<file path="config.mk">
export PLATFORM = ihp-sg13g2
export DESIGN_NAME = data_mem_arbiter
export DESIGN_NICKNAME = d
export VERILOG_FILES = /design/src/rtl/data_mem_arbiter.sv
export SDC_FILE = /design/constraint.sdc
export NUM_CORES = 1
export LEC_CHECK = 0
export BUFFER_PORTS_ARGS = -buffer_cell sg13g2_buf_2
export CORE_MARGIN = 20
export CORE_UTILIZATION = 25
export CTS_CLUSTER_SIZE = 4
export DETAILED_ROUTE_END_ITERATION = 7
export GPL_ROUTABILITY_DRIVEN = 0
export HOLD_SLACK_MARGIN = 0.15
export PLACE_DENSITY = 0.79
export SLEW_MARGIN = 20
export SYNTH_ARGS = -nofsm -noshare
export SYNTH_HDL_FRONTEND = slang
export SYNTH_SLANG_ARGS = --single-unit
</file>
<file path="constraint.sdc">
create_clock -name clk -period 0.8 [get_ports clk]
set_input_delay 0.04 -clock clk [delete_from_list [all_inputs] [get_ports clk]]
set_output_delay 0.04 -clock clk [all_outputs]
set_load 0.02 [all_outputs]
</file>
<file path="src/rtl/data_mem_arbiter.sv">
// Round-robin arbiter sharing one single-port synchronous data RAM between two requesters.
// Stores finish in the grant cycle; loads spend one RD_WAIT cycle so the read data returns to its issuer.
module data_mem_arbiter #(
  parameter int ADDR_WIDTH = 32,
  parameter int DATA_WIDTH = 32
) (
  input  logic                  clk,
  input  logic                  rst,
  input  logic                  m0_req,
  input  logic                  m0_we,
  input  logic [ADDR_WIDTH-1:0] m0_addr,
  input  logic [DATA_WIDTH-1:0] m0_wdata,
  input  logic [1:0]            m0_width,
  input  logic                  m0_sext,
  output logic                  m0_gnt,
  output logic                  m0_rvalid,
  output logic [DATA_WIDTH-1:0] m0_rdata,
  input  logic                  m1_req,
  input  logic                  m1_we,
  input  logic [ADDR_WIDTH-1:0] m1_addr,
  input  logic [DATA_WIDTH-1:0] m1_wdata,
  input  logic [1:0]            m1_width,
  input  logic                  m1_sext,
  output logic                  m1_gnt,
  output logic                  m1_rvalid,
  output logic [DATA_WIDTH-1:0] m1_rdata,
  output logic [ADDR_WIDTH-1:0] ram_addr,
  output logic [DATA_WIDTH-1:0] ram_din,
  output logic                  ram_we,
  output logic [1:0]            ram_width,
  output logic                  ram_sext,
  input  logic [DATA_WIDTH-1:0] ram_dout
);

  typedef enum logic {IDLE, RD_WAIT} state_t;

  state_t state, state_next;
  logic   last, last_next;
  logic   owner, owner_next;
  logic   grant0, grant1;

  // On contention the requester that was not granted most recently wins; reset blocks all grants.
  always_comb begin
    grant0 = 1'b0;
    grant1 = 1'b0;
    if (!rst && state == IDLE) begin
      if (m0_req && m1_req) begin
        grant0 = last;
        grant1 = !last;
      end else begin
        grant0 = m0_req;
        grant1 = m1_req;
      end
    end
  end

  always_comb begin
    ram_addr  = m0_addr;
    ram_din   = m0_wdata;
    ram_width = m0_width;
    ram_sext  = m0_sext;
    if (grant1) begin
      ram_addr  = m1_addr;
      ram_din   = m1_wdata;
      ram_width = m1_width;
      ram_sext  = m1_sext;
    end
  end

  assign ram_we = (grant0 && m0_we) || (grant1 && m1_we);
  assign m0_gnt = grant0;
  assign m1_gnt = grant1;

  always_comb begin
    state_next = state;
    last_next  = last;
    owner_next = owner;
    case (state)
      IDLE: begin
        if (grant0 || grant1) begin
          last_next = grant1;
          if (!ram_we) begin
            state_next = RD_WAIT;
            owner_next = grant1;
          end
        end
      end
      RD_WAIT: state_next = IDLE;
      default: state_next = IDLE;
    endcase
  end

  always_ff @(posedge clk) begin
    if (rst) begin
      state <= IDLE;
      last  <= 1'b1;
      owner <= 1'b0;
    end else begin
      state <= state_next;
      last  <= last_next;
      owner <= owner_next;
    end
  end

  // A reset landing in RD_WAIT swallows the pending read response.
  assign m0_rvalid = !rst && state == RD_WAIT && !owner;
  assign m1_rvalid = !rst && state == RD_WAIT && owner;
  assign m0_rdata  = ram_dout;
  assign m1_rdata  = ram_dout;

endmodule

</file>
* Word-level counts from Yosys, hierarchy flattened
Cells that the tools add are included.
** Operators by class
- Muxes and demuxes :: 11
- Div/mod/pow operators :: 0
- Add/sub/neg operators :: 0
- Multipliers :: 0
- Equal/unequal tests :: 0
- Reduce and logical (&&, ||, !) cells :: 14
- Shift operators :: 0
- Bitwise gates (word level) :: 2
- Magnitude comparators :: 0
** Operator list (number)
- 2-to-1 mux 32 bit :: 2
- logical AND 1 bit :: 7
- 2-to-1 mux 1 bit :: 7
- zero test 1 bit :: 3
- AND reduction 3 bit :: 1
- logical OR 1 bit :: 2
- 2-to-1 mux 2 bit :: 1
- NOT 1 bit :: 2
- case mux 1 bit (2 select lines) :: 1
- AND reduction 2 bit :: 1
** Word-level totals
- Bits in writable memories :: 0
- Memories kept :: 0
- Output and inout port bits :: 136
- Register bits :: 3
- Word-level logic and storage cells :: 30
- Latch bits :: 0
- ROM bits :: 0

* Depth between registers and ports, before layout
Gate-level depths: netlist of run 1.
- Word-level depth :: 8
- Depth in mapped cells :: 5
- Mapped depth without buffers :: 3

* Worst setup path after synthesis of run 1
Ideal clock, no wire load.
- Path type :: reg-to-output
- Start :: reg state
- End :: out ram_addr[25]
- Buffers on the path :: 2
- Stages on the path, launching flop included :: 6
- Data arrival time :: 0.832 ns
- Setup slack :: -0.072 ns
- Path through :: dfrbpq_1 > nor2_2 > and3_1 > buf_8 > buf_8 > mux2_1
** Between the ends
- Word-level cells in the longest chain between the ends :: 4
** RTL lines
- start: declaration :: RTL line 37 : state_t state, state_next;
- start signal: assignment :: RTL line 99 : state <= state_next;
- NOT 1 bit (no line)
- logical AND 1 bit :: RTL line 46 : if (!rst && state == IDLE) begin
- 2-to-1 mux 1 bit :: RTL line 46
- via m1_gnt :: RTL line 24 : output logic m1_gnt,
- 2-to-1 mux 32 bit :: RTL line 62 : if (grant1) begin
- end: declaration :: RTL line 27 : output logic [ADDR_WIDTH-1:0] ram_addr,
The timed path passes the listed nets, and every way through them passes these cells.

* Worst setup path after layout of run 1
- Start :: reg state
- End :: out ram_addr[12]
** Between the ends
- Word-level cells in the longest chain between the ends :: 4
** RTL lines (RTL line)
- NOT 1 bit (no line)
- logical AND 1 bit :: 46
- 2-to-1 mux 1 bit :: 46
- 2-to-1 mux 32 bit :: 62
No other way between the ends.

==> impl_results.md, run 1 <==
- Share of post-route cells with drive strength above 1: 81.6%
- Total global-route track usage: 9.59%
- Min Hold Slack: 0.160 ns
- Maximum root-to-sink buffer count: 2
- Ys Warns: 1
- Fin crit period: 1.09 ns
- Final Max Tran Viols: 0
- Initial drt markers: 93
- Setup CP Type: register to output pin
- Die H: 136 microns
- Clk slew on worst S/H paths: 0.03 ns
- Die W: 136 microns
- Metal3 WL: 6530 microns
- First-pass GRT wire length: 18000 microns
- Core area: 0.00867 sq mm
- Failing checks: negative setup slack
- Status: finished, violations left
- WP data arrival: 1.05 ns
- DRC Markers: 0
- Tapcells: 0
- CTS buffer count: 3
- Relative slew slack: 91.2%
- Synthesized cell area: 0.00230 sq mm
- Most numerous cell in the Yosys netlist: buf_1
- Predominant post-synthesis flop cell: dfrbpq_1
- Grt total ovfl: 0
- Top-area cell type share of the netlist area: 29.1%
- Detailed-route via count: 1804
- CP Max Fanout: 8
- Clk Latency, worst-skew pair: 0.15 ns
- Synthesis-to-finish area growth: 118%
- Setup WS post-layout: -0.293 ns
- # fillers: 450
- Dpl hpwl: 10900 microns
- Die Area: 0.0185 sq mm
- CTS tree: done
- Yosys reg bits: 3
- Register area: 147 sq um
- Critical Path Start Type: register
- Wire per inst: 39.1 microns
- Number of max-cap violations: 0
- H-tree depth: 1
- # diodes: 0
- Max VDD drop: 3.24 mV
- Initial antenna violation count: 0
- DRT Pass-1 Iters: 4
- Critical Path RT: 0.76 ns
- Hold Vio Cnt, Final: 0
- WL final: 14400 microns
- Cell variety after synth: 19
- Leak: 296 nW
- Syn avg cell area: 13.9 sq um
- HP Class: primary input to register
- I/O pin cnt: 308
- Design Power: 1.78 mW
- CP Capture Type: output pin
- Vias in the first global route: 1862
- Num rows: 24
- Pre-CTS setup slack: -0.174 ns
- Worst-Margin Slew: 0.221 ns
- Initial cell density of the core: 26.6%
- Fmax: 915 MHz
- Synth area leader: mux2_1
- RSZ-0062 raised after global routing: true
- Clk sinks: 3
- Clk Tree Root Cell: buf_4
- Total Nets Final: 542
- Max-fanout violation count: 0
- Sequential fraction of the synthesis area: 6.38%
- Largest net degree at the start of global routing: 9
- DRT Metal2 WL: 7320 microns
- PwrDens: 354 mW/mm^2
- Fin crit share: 137%
- Hold Crit Depth: 3
- Post-Route Skew: 0.00199 ns
- Multi-input gate area: 0.00156 sq mm
- Synth top area cells: mux2_1 29%, mux2_2 26%, buf_1 20%, buf_8 8.2%, dfrbpq_1 6.4%
- Core Util, Final: 57.9%
- Antenna viol nets, final: 0
- Commonest cells post-synth: 64 x buf_1, 37 x mux2_1, 30 x mux2_2, 8 x buf_8, 5 x inv_1
- Routed length on Metal4: 556 microns
- Cells after Synth: 166
- Vias per std cell: 4.89
- Final setup fails: 72
- Total negative setup slack: -18.55 ns
- Reg2Reg Depth: 6
- I/O Buffers: 211
## cells by family (layout without fill, tap and decap cells)
group | after synthesis | count (layout) | share of synthesized area (%)
DFF | 3 | 3 | 6.38
AOI/OAI and AO/OA | 5 | 5 | 2.36
and+or+nand+nor | 13 | 13 | 6.30
buffers and inverters | 77 | 278 | 29.5
muxes | 67 | 67 | 55.1
other | 1 | 3 | 0.315
## sequential cells by signal, indices dropped and copies added (netlist names)
signal / flops
last: 1
owner: 1
state: 1
## layout make-up
| type | count | area share [%] |
|---|---|---|
| flip-flops and latches | 3 | 2.93 |
| multi-input cells | 85 | 31.0 |
| inverters | 5 | 0.578 |
| tie cells | 3 | 0.434 |
| clock buffers | 3 | 0.867 |
| clock inverters | 1 | 0.108 |
| repair buffers | 269 | 64.0 |
## stage by stage
step	instance area [sq um]	std cells
2_1_floorplan	2380	168
3_3_place_gp	3980	327
3_5_place_dp	3980	327
4_1_cts	4890	367
5_1_grt	5020	369
6_report	5020	369
## layer usage
layer / track usage [%] / part of all wire, % / vias up
Metal4: 1.27 / 3.9 / 0
Metal1: - / - / 913
Metal5: 0 / 0 / -
Metal2: 23.9 / 51 / 841
Metal3: 14.5 / 45 / 50
## worst max-delay path, cell delays in order, from the launching register on
cell      delay (ns)
dfrbpq_1        0.18
nor2_2          0.06
and3_2          0.17
buf_8           0.12
buf_16          0.08
mux2_2          0.18
buf_2           0.11
## cells in the final DEF (no fill, tap or decap), types with 2 or more instances in the layout
master	netlist	final
buf_1	64	11
dlygate4sd3_1	0	33
inv_1	5	5
and3_1	3	2
buf_4	0	9
and4_1	2	2
dfrbpq_1	3	3
buf_2	0	189
buf_16	0	4
buf_8	8	26
o21ai_1	2	2
tiehi	1	3
mux2_2	30	66
nor3_2	0	2
## where the power goes
| group | internal [mW] | switching (mW) |
|---|---|---|
| registers | 0.211 | 0.00429 |
| logic | 0.787 | 0.583 |
| clock network | 0.140 | 0.0540 |
| total | 1.14 | 0.642 |
## worst paths after layout
path / startpoint / slack [ns] / to
setup / recovery: state$_SDFF_PP0_ / -0.29 / ram_addr[12]
hold / removal: m0_we / 0.16 / state$_SDFF_PP0_
setup reg to reg: last$_SDFFE_PP1P_ / -0.04 / last$_SDFFE_PP1P_
hold reg to reg: owner$_SDFFE_PP0P_ / 0.33 / owner$_SDFFE_PP0P_
## timing repair
| item | in CTS | in global routing |
|---|---|---|
| resized for setup | 25 | 13 |
| pin swaps | 0 | 1 |
| setup buffers | 3 | 3 |
| hold endpoints to repair | 66 | 0 |
| endpoints found under the setup margin | 72 | 74 |
| hold buffers | 33 | 0 |
(Power assumes the default switching activity.)
==> run 2: changes to the inputs <==
--- a/config.mk
+++ b/config.mk
@@ -5,7 +5,9 @@
 export SDC_FILE = /design/constraint.sdc
 export NUM_CORES = 1
 export LEC_CHECK = 0
+export ABC_CLOCK_PERIOD_IN_PS = 800
 export BUFFER_PORTS_ARGS = -buffer_cell sg13g2_buf_2
+export CAP_MARGIN = 20
 export CORE_MARGIN = 20
 export CORE_UTILIZATION = 25
 export CTS_CLUSTER_SIZE = 4
@@ -13,6 +15,7 @@
 export GPL_ROUTABILITY_DRIVEN = 0
 export HOLD_SLACK_MARGIN = 0.15
 export PLACE_DENSITY = 0.79
+export RECOVER_POWER = 100
 export SLEW_MARGIN = 20
 export SYNTH_ARGS = -nofsm -noshare
 export SYNTH_HDL_FRONTEND = slang
==> run 2 against run 1 <==
The flow still finishes with violations (negative setup slack). Die area is the same. Critical path depth unchanged. Sequential share of layout area hardly changed. Fmax barely moved. Cell area decreased by 0.14%. Clock-buffer cell count unchanged. Critical path type unchanged. Critical endpoint unchanged.
==> impl_results.md, run 2 (synthesized netlist as in run 1, its figures left out) <==
- Critical Path Start Type: register (unchanged)
- Clk sinks: 3 (unchanged)
- Setup CP Type: register to output pin (unchanged)
- H-tree depth: 1 (unchanged)
- Comb pwr share: 77.0% (about the same)
- WP buf/inv: 3 (unchanged)
- CTS buffer count: 3 (unchanged)
- Psw: 641 uW (was 642 uW)
- Max-fanout violation count: 0 (unchanged)
- DRC Markers: 0 (unchanged)
- Cell Count, Final, Fillers Out: 369 (unchanged)
- Clk Tree Root Cell: buf_4 (unchanged)
- Total global-route track usage: 9.59% (unchanged)
- Initial drt markers: 96 (was 93)
- Grt total ovfl: 0 (unchanged)
- Clock power share: 10.9% (about the same)
- Maximum root-to-sink buffer count: 2 (unchanged)
- Die Area: 0.0185 sq mm (unchanged)
- Vias in the first global route: 1862 (unchanged)
- Hold Crit Depth: 4 (was 3)
- Fin crit share: 137% (about the same)
- Relative slew slack: 91.2% (unchanged)
- First-pass GRT wire length: 18000 microns (unchanged)
- Total negative setup slack: -18.55 ns (about the same)
- Initial antenna violation count: 0 (unchanged)
- Share of post-route cells with drive strength above 1: 81.0% (was 81.6%)
- Core area: 0.00867 sq mm (unchanged)
- Core Util, Final: 57.9% (about the same)
- HP Class: primary input to register (unchanged)
- Status: finished, violations left (unchanged)
- Vias per std cell: 4.89 (unchanged)
- Fin crit period: 1.09 ns (about the same)
- Number of max-cap violations: 0 (unchanged)
- Hold Vio Cnt, Final: 0 (unchanged)
- Placed insts: 327 (unchanged)
- Leak: 296 nW (about the same)
- Max VDD drop: 3.19 mV (was 3.24 mV)
- Dpl hpwl: 10900 microns (unchanged)
- Tapcells: 0 (unchanged)
- Setup WS post-layout: -0.293 ns (about the same)
- Multi-input gate area: 0.00155 sq mm (was 0.00156 sq mm)
- Max incr delay on CP: 0.18 ns (about the same)
- Final setup fails: 72 (unchanged)
- Synthesis-to-finish area growth: 118% (about the same)
- WP data arrival: 1.05 ns (about the same)
- Die H: 136 microns (unchanged)
- Largest regs: last: 1 flops, owner: 1 flops, state: 1 flops (unchanged)
- Register area: 147 sq um (unchanged)
- Reg2reg start: last$_SDFFE_PP1P_ (unchanged)
- Top delay family on crit path: buffers and inverters (unchanged)
- DRT Pass-1 Iters: 4 (unchanged)
- Design Power: 1.78 mW (about the same)
- I/O Buffers: 211 (unchanged)
- Register share of total power: 12.1% (about the same)
- Die W: 136 microns (unchanged)
- Most frequent cells in the layout: 188 x buf_2, 66 x mux2_2, 33 x dlygate4sd3_1 (was 189 x buf_2, 66 x mux2_2, 33 x dlygate4sd3_1)
- CTS tree: done (unchanged)
- WL final: 14400 microns (about the same)
- # fillers: 452 (was 450)
- Largest net degree at the start of global routing: 9 (unchanged)
- Num rows: 24 (unchanged)
- P_int: 1.14 mW (about the same)
- Total Nets Final: 542 (unchanged)
- Reg2Reg Depth: 6 (unchanged)
- Clk slew on worst S/H paths: 0.03 ns (about the same)
- Critical Path RT: 0.76 ns (about the same)
- Final Max Tran Viols: 0 (unchanged)
- RSZ-0062 raised after global routing: true (unchanged)
- # diodes: 0 (unchanged)
- Worst-Margin Slew: 0.221 ns (unchanged)
- Detailed-route via count: 1804 (unchanged)
- Most common cell after layout, fill and taps aside: buf_2 (unchanged)
- Initial cell density of the core: 26.6% (unchanged)
- Hold EP: owner$_SDFFE_PP0P_ (was state$_SDFF_PP0_)
- I/O pin cnt: 308 (unchanged)
- Antenna viol nets, final: 0 (unchanged)
- PwrDens: 355 mW/mm^2 (was 354 mW/mm^2)
- Crit-path slowest cell: dfrbpq_1 (unchanged)
- Hold_sp: m1_req (was m0_we)
- Failing checks: negative setup slack (unchanged)
- Clk Latency, worst-skew pair: 0.15 ns (about the same)
- CP Capture Type: output pin (unchanged)
- Wire per inst: 39.0 microns (was 39.1 microns)
- Critical R2R Capture: last$_SDFFE_PP1P_ (unchanged)
- R2r setup slk: -0.04 ns (about the same)
- Pre-CTS setup slack: -0.174 ns (unchanged)
- Sw Share: 36.1% (about the same)
- Crit-path cells: nor2_2 > and3_2 > buf_8 > buf_16 > mux2_2 > buf_2 (unchanged)
- Worst Setup SP: state$_SDFF_PP0_ (unchanged)
- Fmax: 915 MHz (about the same)
- CP Max Fanout: 8 (unchanged)
- Post-Route Skew: 0.00209 ns (was 0.00199 ns)
run 2: worst register-to-register path, delay by kind of cell, from the launching register on:
kind,cells,stage delay [ns]
buf+inv,3,0.24
simple gates,3,0.31
flops,1,0.19
run 2: how the worst max path moves through the flow:
stage | to | depth (start not counted)
final | ram_addr[12] | 6
after global routing | ram_din[4] | 6
after CTS | ram_din[4] | 6
after detailed placement | ram_addr[26] | 6
after global placement | ram_addr[26] | 6
after floorplan | ram_addr[25] | 5
run 2: power groups by stage:
stage                     registers (mW)  clock network [mW]  logic (mW)
after floorplan                    0.216                   0       0.658
after global placement             0.216                   0       0.968
after detailed placement           0.216                   0       0.988
after CTS                          0.215               0.198        1.32
after global routing               0.216               0.205        1.42
final                              0.215               0.194        1.37
run 2: cell type report:
cell class	count	share of cell area, %
repair buffers	269	64.1
clock buffers	3	0.869
clock inverters	1	0.109
flip-flops and latches	3	2.93
tie cells	3	0.434
inverters	5	0.579
multi-input cells	85	31.0
run 2: through the flow:
step	hold slack, ns	cell area, sq um
after global placement	0.0801	3980
after CTS	0.154	4890
final	0.157	5010
after detailed placement	0.0801	3980
after global routing	0.168	5010
after floorplan	0.121	2380
run 2: per-layer routing:
metal   GRT usage, %  vias to the layer above  wire (microns)
Metal2          23.9                      841            7320
Metal1             -                      913               -
Metal5             0                        -               0
Metal3          14.5                       50            6530
Metal4          1.27                        0             556
run 2: what timing repair did:
item / in CTS / in global routing
setup buffers: 3 / 3
pin swaps: 0 / 1
hold buffers: 33 / 0
hold endpoints to repair: 66 / 0
setup endpoints to repair: 72 / 74
resized for setup: 25 / 13
==> run 3: changes to the inputs <==
--- a/config.mk
+++ b/config.mk
@@ -8,6 +8,7 @@
 export ABC_CLOCK_PERIOD_IN_PS = 800
 export BUFFER_PORTS_ARGS = -buffer_cell sg13g2_buf_2
 export CAP_MARGIN = 20
+export CORE_ASPECT_RATIO = 1.4
 export CORE_MARGIN = 20
 export CORE_UTILIZATION = 25
 export CTS_CLUSTER_SIZE = 4
==> run 3 against run 2 <==
Cell area grew 15%. Fmax shrank 1.2%. Wire length grew 5.8%. Flip-flop and latch count is the same. Register-to-register slack gained 0.07 ns. The run still ends with negative setup slack unresolved. Highest routed layer unchanged. Non-clock buffer count grew 5. Critical path depth grew 1.
==> impl_results.md, run 3 (synthesized netlist as in run 1, its figures left out) <==
- Cell Count, Final, Fillers Out: 374 (was 369)
- Reg2Reg Depth: 5 (was 6)
- Hold EP: owner$_SDFFE_PP0P_ (unchanged)
- Setup WS post-layout: -0.307 ns (was -0.293 ns)
- I/O Buffers: 211 (unchanged)
- Register area: 149 sq um (was 147 sq um)
- Reg2reg start: last$_SDFFE_PP1P_ (unchanged)
- Initial antenna violation count: 0 (unchanged)
- Critical R2R Capture: state$_SDFF_PP0_ (was last$_SDFFE_PP1P_)
- Num rows: 29 (was 24)
- Fin crit share: 138% (was 137%)
- Clk Tree Root Cell: buf_4 (unchanged)
- Crit-path cells: nor2_2 > and3_2 > buf_8 > buf_16 > buf_2 > mux2_2 > buf_8 (was nor2_2 > and3_2 > buf_8 > buf_16 > mux2_2 > buf_2)
- Hold Crit Depth: 4 (unchanged)
- R2r setup slk: 0.03 ns (was -0.04 ns)
- Clk Latency, worst-skew pair: 0.15 ns (about the same)
- HP Class: primary input to register (unchanged)
- Fmax: 904 MHz (was 915 MHz)
- Total Nets Final: 547 (was 542)
- Placed insts: 332 (was 327)
- Fin crit period: 1.11 ns (was 1.09 ns)
- Detailed-route via count: 1925 (was 1804)
- Multi-input gate area: 0.00154 sq mm (was 0.00155 sq mm)
- I/O pin cnt: 308 (unchanged)
- DRT Pass-1 Iters: 4 (unchanged)
- Top cell by count, worst path: buf_8
- Die W: 121 microns (was 136 microns)
- Die H: 154 microns (was 136 microns)
- Max incr delay on CP: 0.19 ns (was 0.18 ns)
- Die Area: 0.0186 sq mm (was 0.0185 sq mm)
- Largest net degree at the start of global routing: 9 (unchanged)
- Relative slew slack: 91.2% (about the same)
- Max VDD drop: 4.70 mV (was 3.19 mV)
- Crit-path slowest cell: mux2_2 (was dfrbpq_1)
- Final Max Tran Viols: 0 (unchanged)
- Total negative setup slack: -19.45 ns (was -18.55 ns)
- Grt total ovfl: 0 (unchanged)
- PwrDens: 360 mW/mm^2 (was 355 mW/mm^2)
- Pre-CTS setup slack: -0.186 ns (was -0.174 ns)
- Tapcells: 0 (unchanged)
- Synthesis-to-finish area growth: 150% (was 118%)
- Antenna viol nets, final: 0 (unchanged)
- DRC Markers: 0 (unchanged)
- Maximum root-to-sink buffer count: 2 (unchanged)
- Largest regs: last: 1 flops, owner: 1 flops, state: 1 flops (unchanged)
- Vias per std cell: 5.15 (was 4.89)
- Clk slew on worst S/H paths: 0.03 ns (about the same)
- CP Max Fanout: 8 (unchanged)
- Number of max-cap violations: 0 (unchanged)
- CTS buffer count: 3 (unchanged)
- Hold_sp: m1_req (unchanged)
- RSZ-0062 raised after global routing: true (unchanged)
- First-pass GRT wire length: 19700 microns (was 18000 microns)
- # diodes: 0 (unchanged)
- Initial drt markers: 87 (was 96)
- Critical Path RT: 0.76 ns (about the same)
- Core area: 0.00884 sq mm (was 0.00867 sq mm)
- Post-Route Skew: 0.00150 ns (was 0.00209 ns)
- # fillers: 390 (was 452)
- Wire per inst: 40.8 microns (was 39.0 microns)
- Failing checks: negative setup slack (unchanged)
- H-tree depth: 1 (unchanged)
- Clk sinks: 3 (unchanged)
- Share of post-route cells with drive strength above 1: 80.5% (was 81.0%)
- Dpl hpwl: 10100 microns (was 10900 microns)
- Leak: 290 nW (was 296 nW)
- Most common cell after layout, fill and taps aside: buf_2 (unchanged)
- Total global-route track usage: 10.3% (was 9.59%)
- Setup CP Type: register to output pin (unchanged)
- Min Hold Slack: 0.155 ns (was 0.157 ns)
- WL final: 15200 microns (was 14400 microns)
- Core Util, Final: 65.2% (was 57.9%)
- CP Capture Type: output pin (unchanged)
- Most frequent cells in the layout: 145 x buf_2, 77 x buf_8, 66 x mux2_2 (was 188 x buf_2, 66 x mux2_2, 33 x dlygate4sd3_1)
- Worst-Margin Slew: 0.221 ns (about the same)
- Hold Vio Cnt, Final: 0 (unchanged)
- Vias in the first global route: 1987 (was 1862)
- Final setup fails: 70 (was 72)
- WP data arrival: 1.07 ns (was 1.05 ns)
- Max-fanout violation count: 0 (unchanged)
- Status: finished, violations left (unchanged)
- Critical Path Start Type: register (unchanged)
- Initial cell density of the core: 26.1% (was 26.6%)
- CTS tree: done (unchanged)
-- run 3: timing repair --
| action | 4_1_cts | 5_1_grt |
|---|---|---|
| cloned | 0 | 0 |
| pin swaps | 0 | 2 |
| hold endpoints to repair | 66 | 0 |
| resized for setup | 59 | 23 |
| hold buffers | 33 | 0 |
| endpoints found under the setup margin | 70 | 72 |
| setup buffers | 3 | 2 |
-- run 3: stage by stage --
step,total power [mW],cell area [sq um]
after global placement,1.19,4040
after detailed placement,1.20,4040
after CTS,1.93,5460
after global routing,2.15,5760
after floorplan,0.874,2380
final,2.07,5760
-- run 3: critical path, delay by kind of cell, from the launching register on --
| family | cells | cell delay [ns] |
|---|---|---|
| DFF | 1 | 0.18 |
| muxes | 1 | 0.19 |
| buffers and inverters | 4 | 0.33 |
| and+or+nand+nor | 2 | 0.20 |
-- run 3: layer usage --
layer	global-route usage (%)	wire, microns	vias to the layer above	part of all wire, %
Metal1	-	-	930	-
Metal4	0.0249	199	0	1.3
Metal2	27.7	8580	954	56
Metal3	14.7	6470	41	42
Metal5	0	0	-	0
-- run 3: area by class of cell --
cell class | count | area share (%)
timing repair buffer | 274 | 69.0
clock buffer | 3 | 0.756
clock inverter | 1 | 0.0945
sequential | 3 | 2.58
inverter | 5 | 0.472
multi-input combinational | 85 | 26.7
tie | 3 | 0.378
-- run 3: worst max path at each step --
stage | start | to | slack, ns | cells after the start
6_report | state$_SDFF_PP0_ | ram_din[3] | -0.31 | 7
5_1_grt | state$_SDFF_PP0_ | ram_din[3] | -0.35 | 7
4_1_cts | state$_SDFF_PP0_ | ram_din[3] | -0.32 | 7
3_5_place_dp | state$_SDFF_PP0_ | ram_addr[27] | -0.19 | 6
3_3_place_gp | state$_SDFF_PP0_ | ram_addr[29] | -0.15 | 6
2_1_floorplan | state$_SDFF_PP0_ | ram_addr[25] | -0.05 | 5
-- run 3: report_power, final --
part	total, mW	switching, mW	internal [mW]
registers	0.216	0.00379	0.213
clock network	0.191	0.0508	0.140
logic	1.67	0.640	1.03
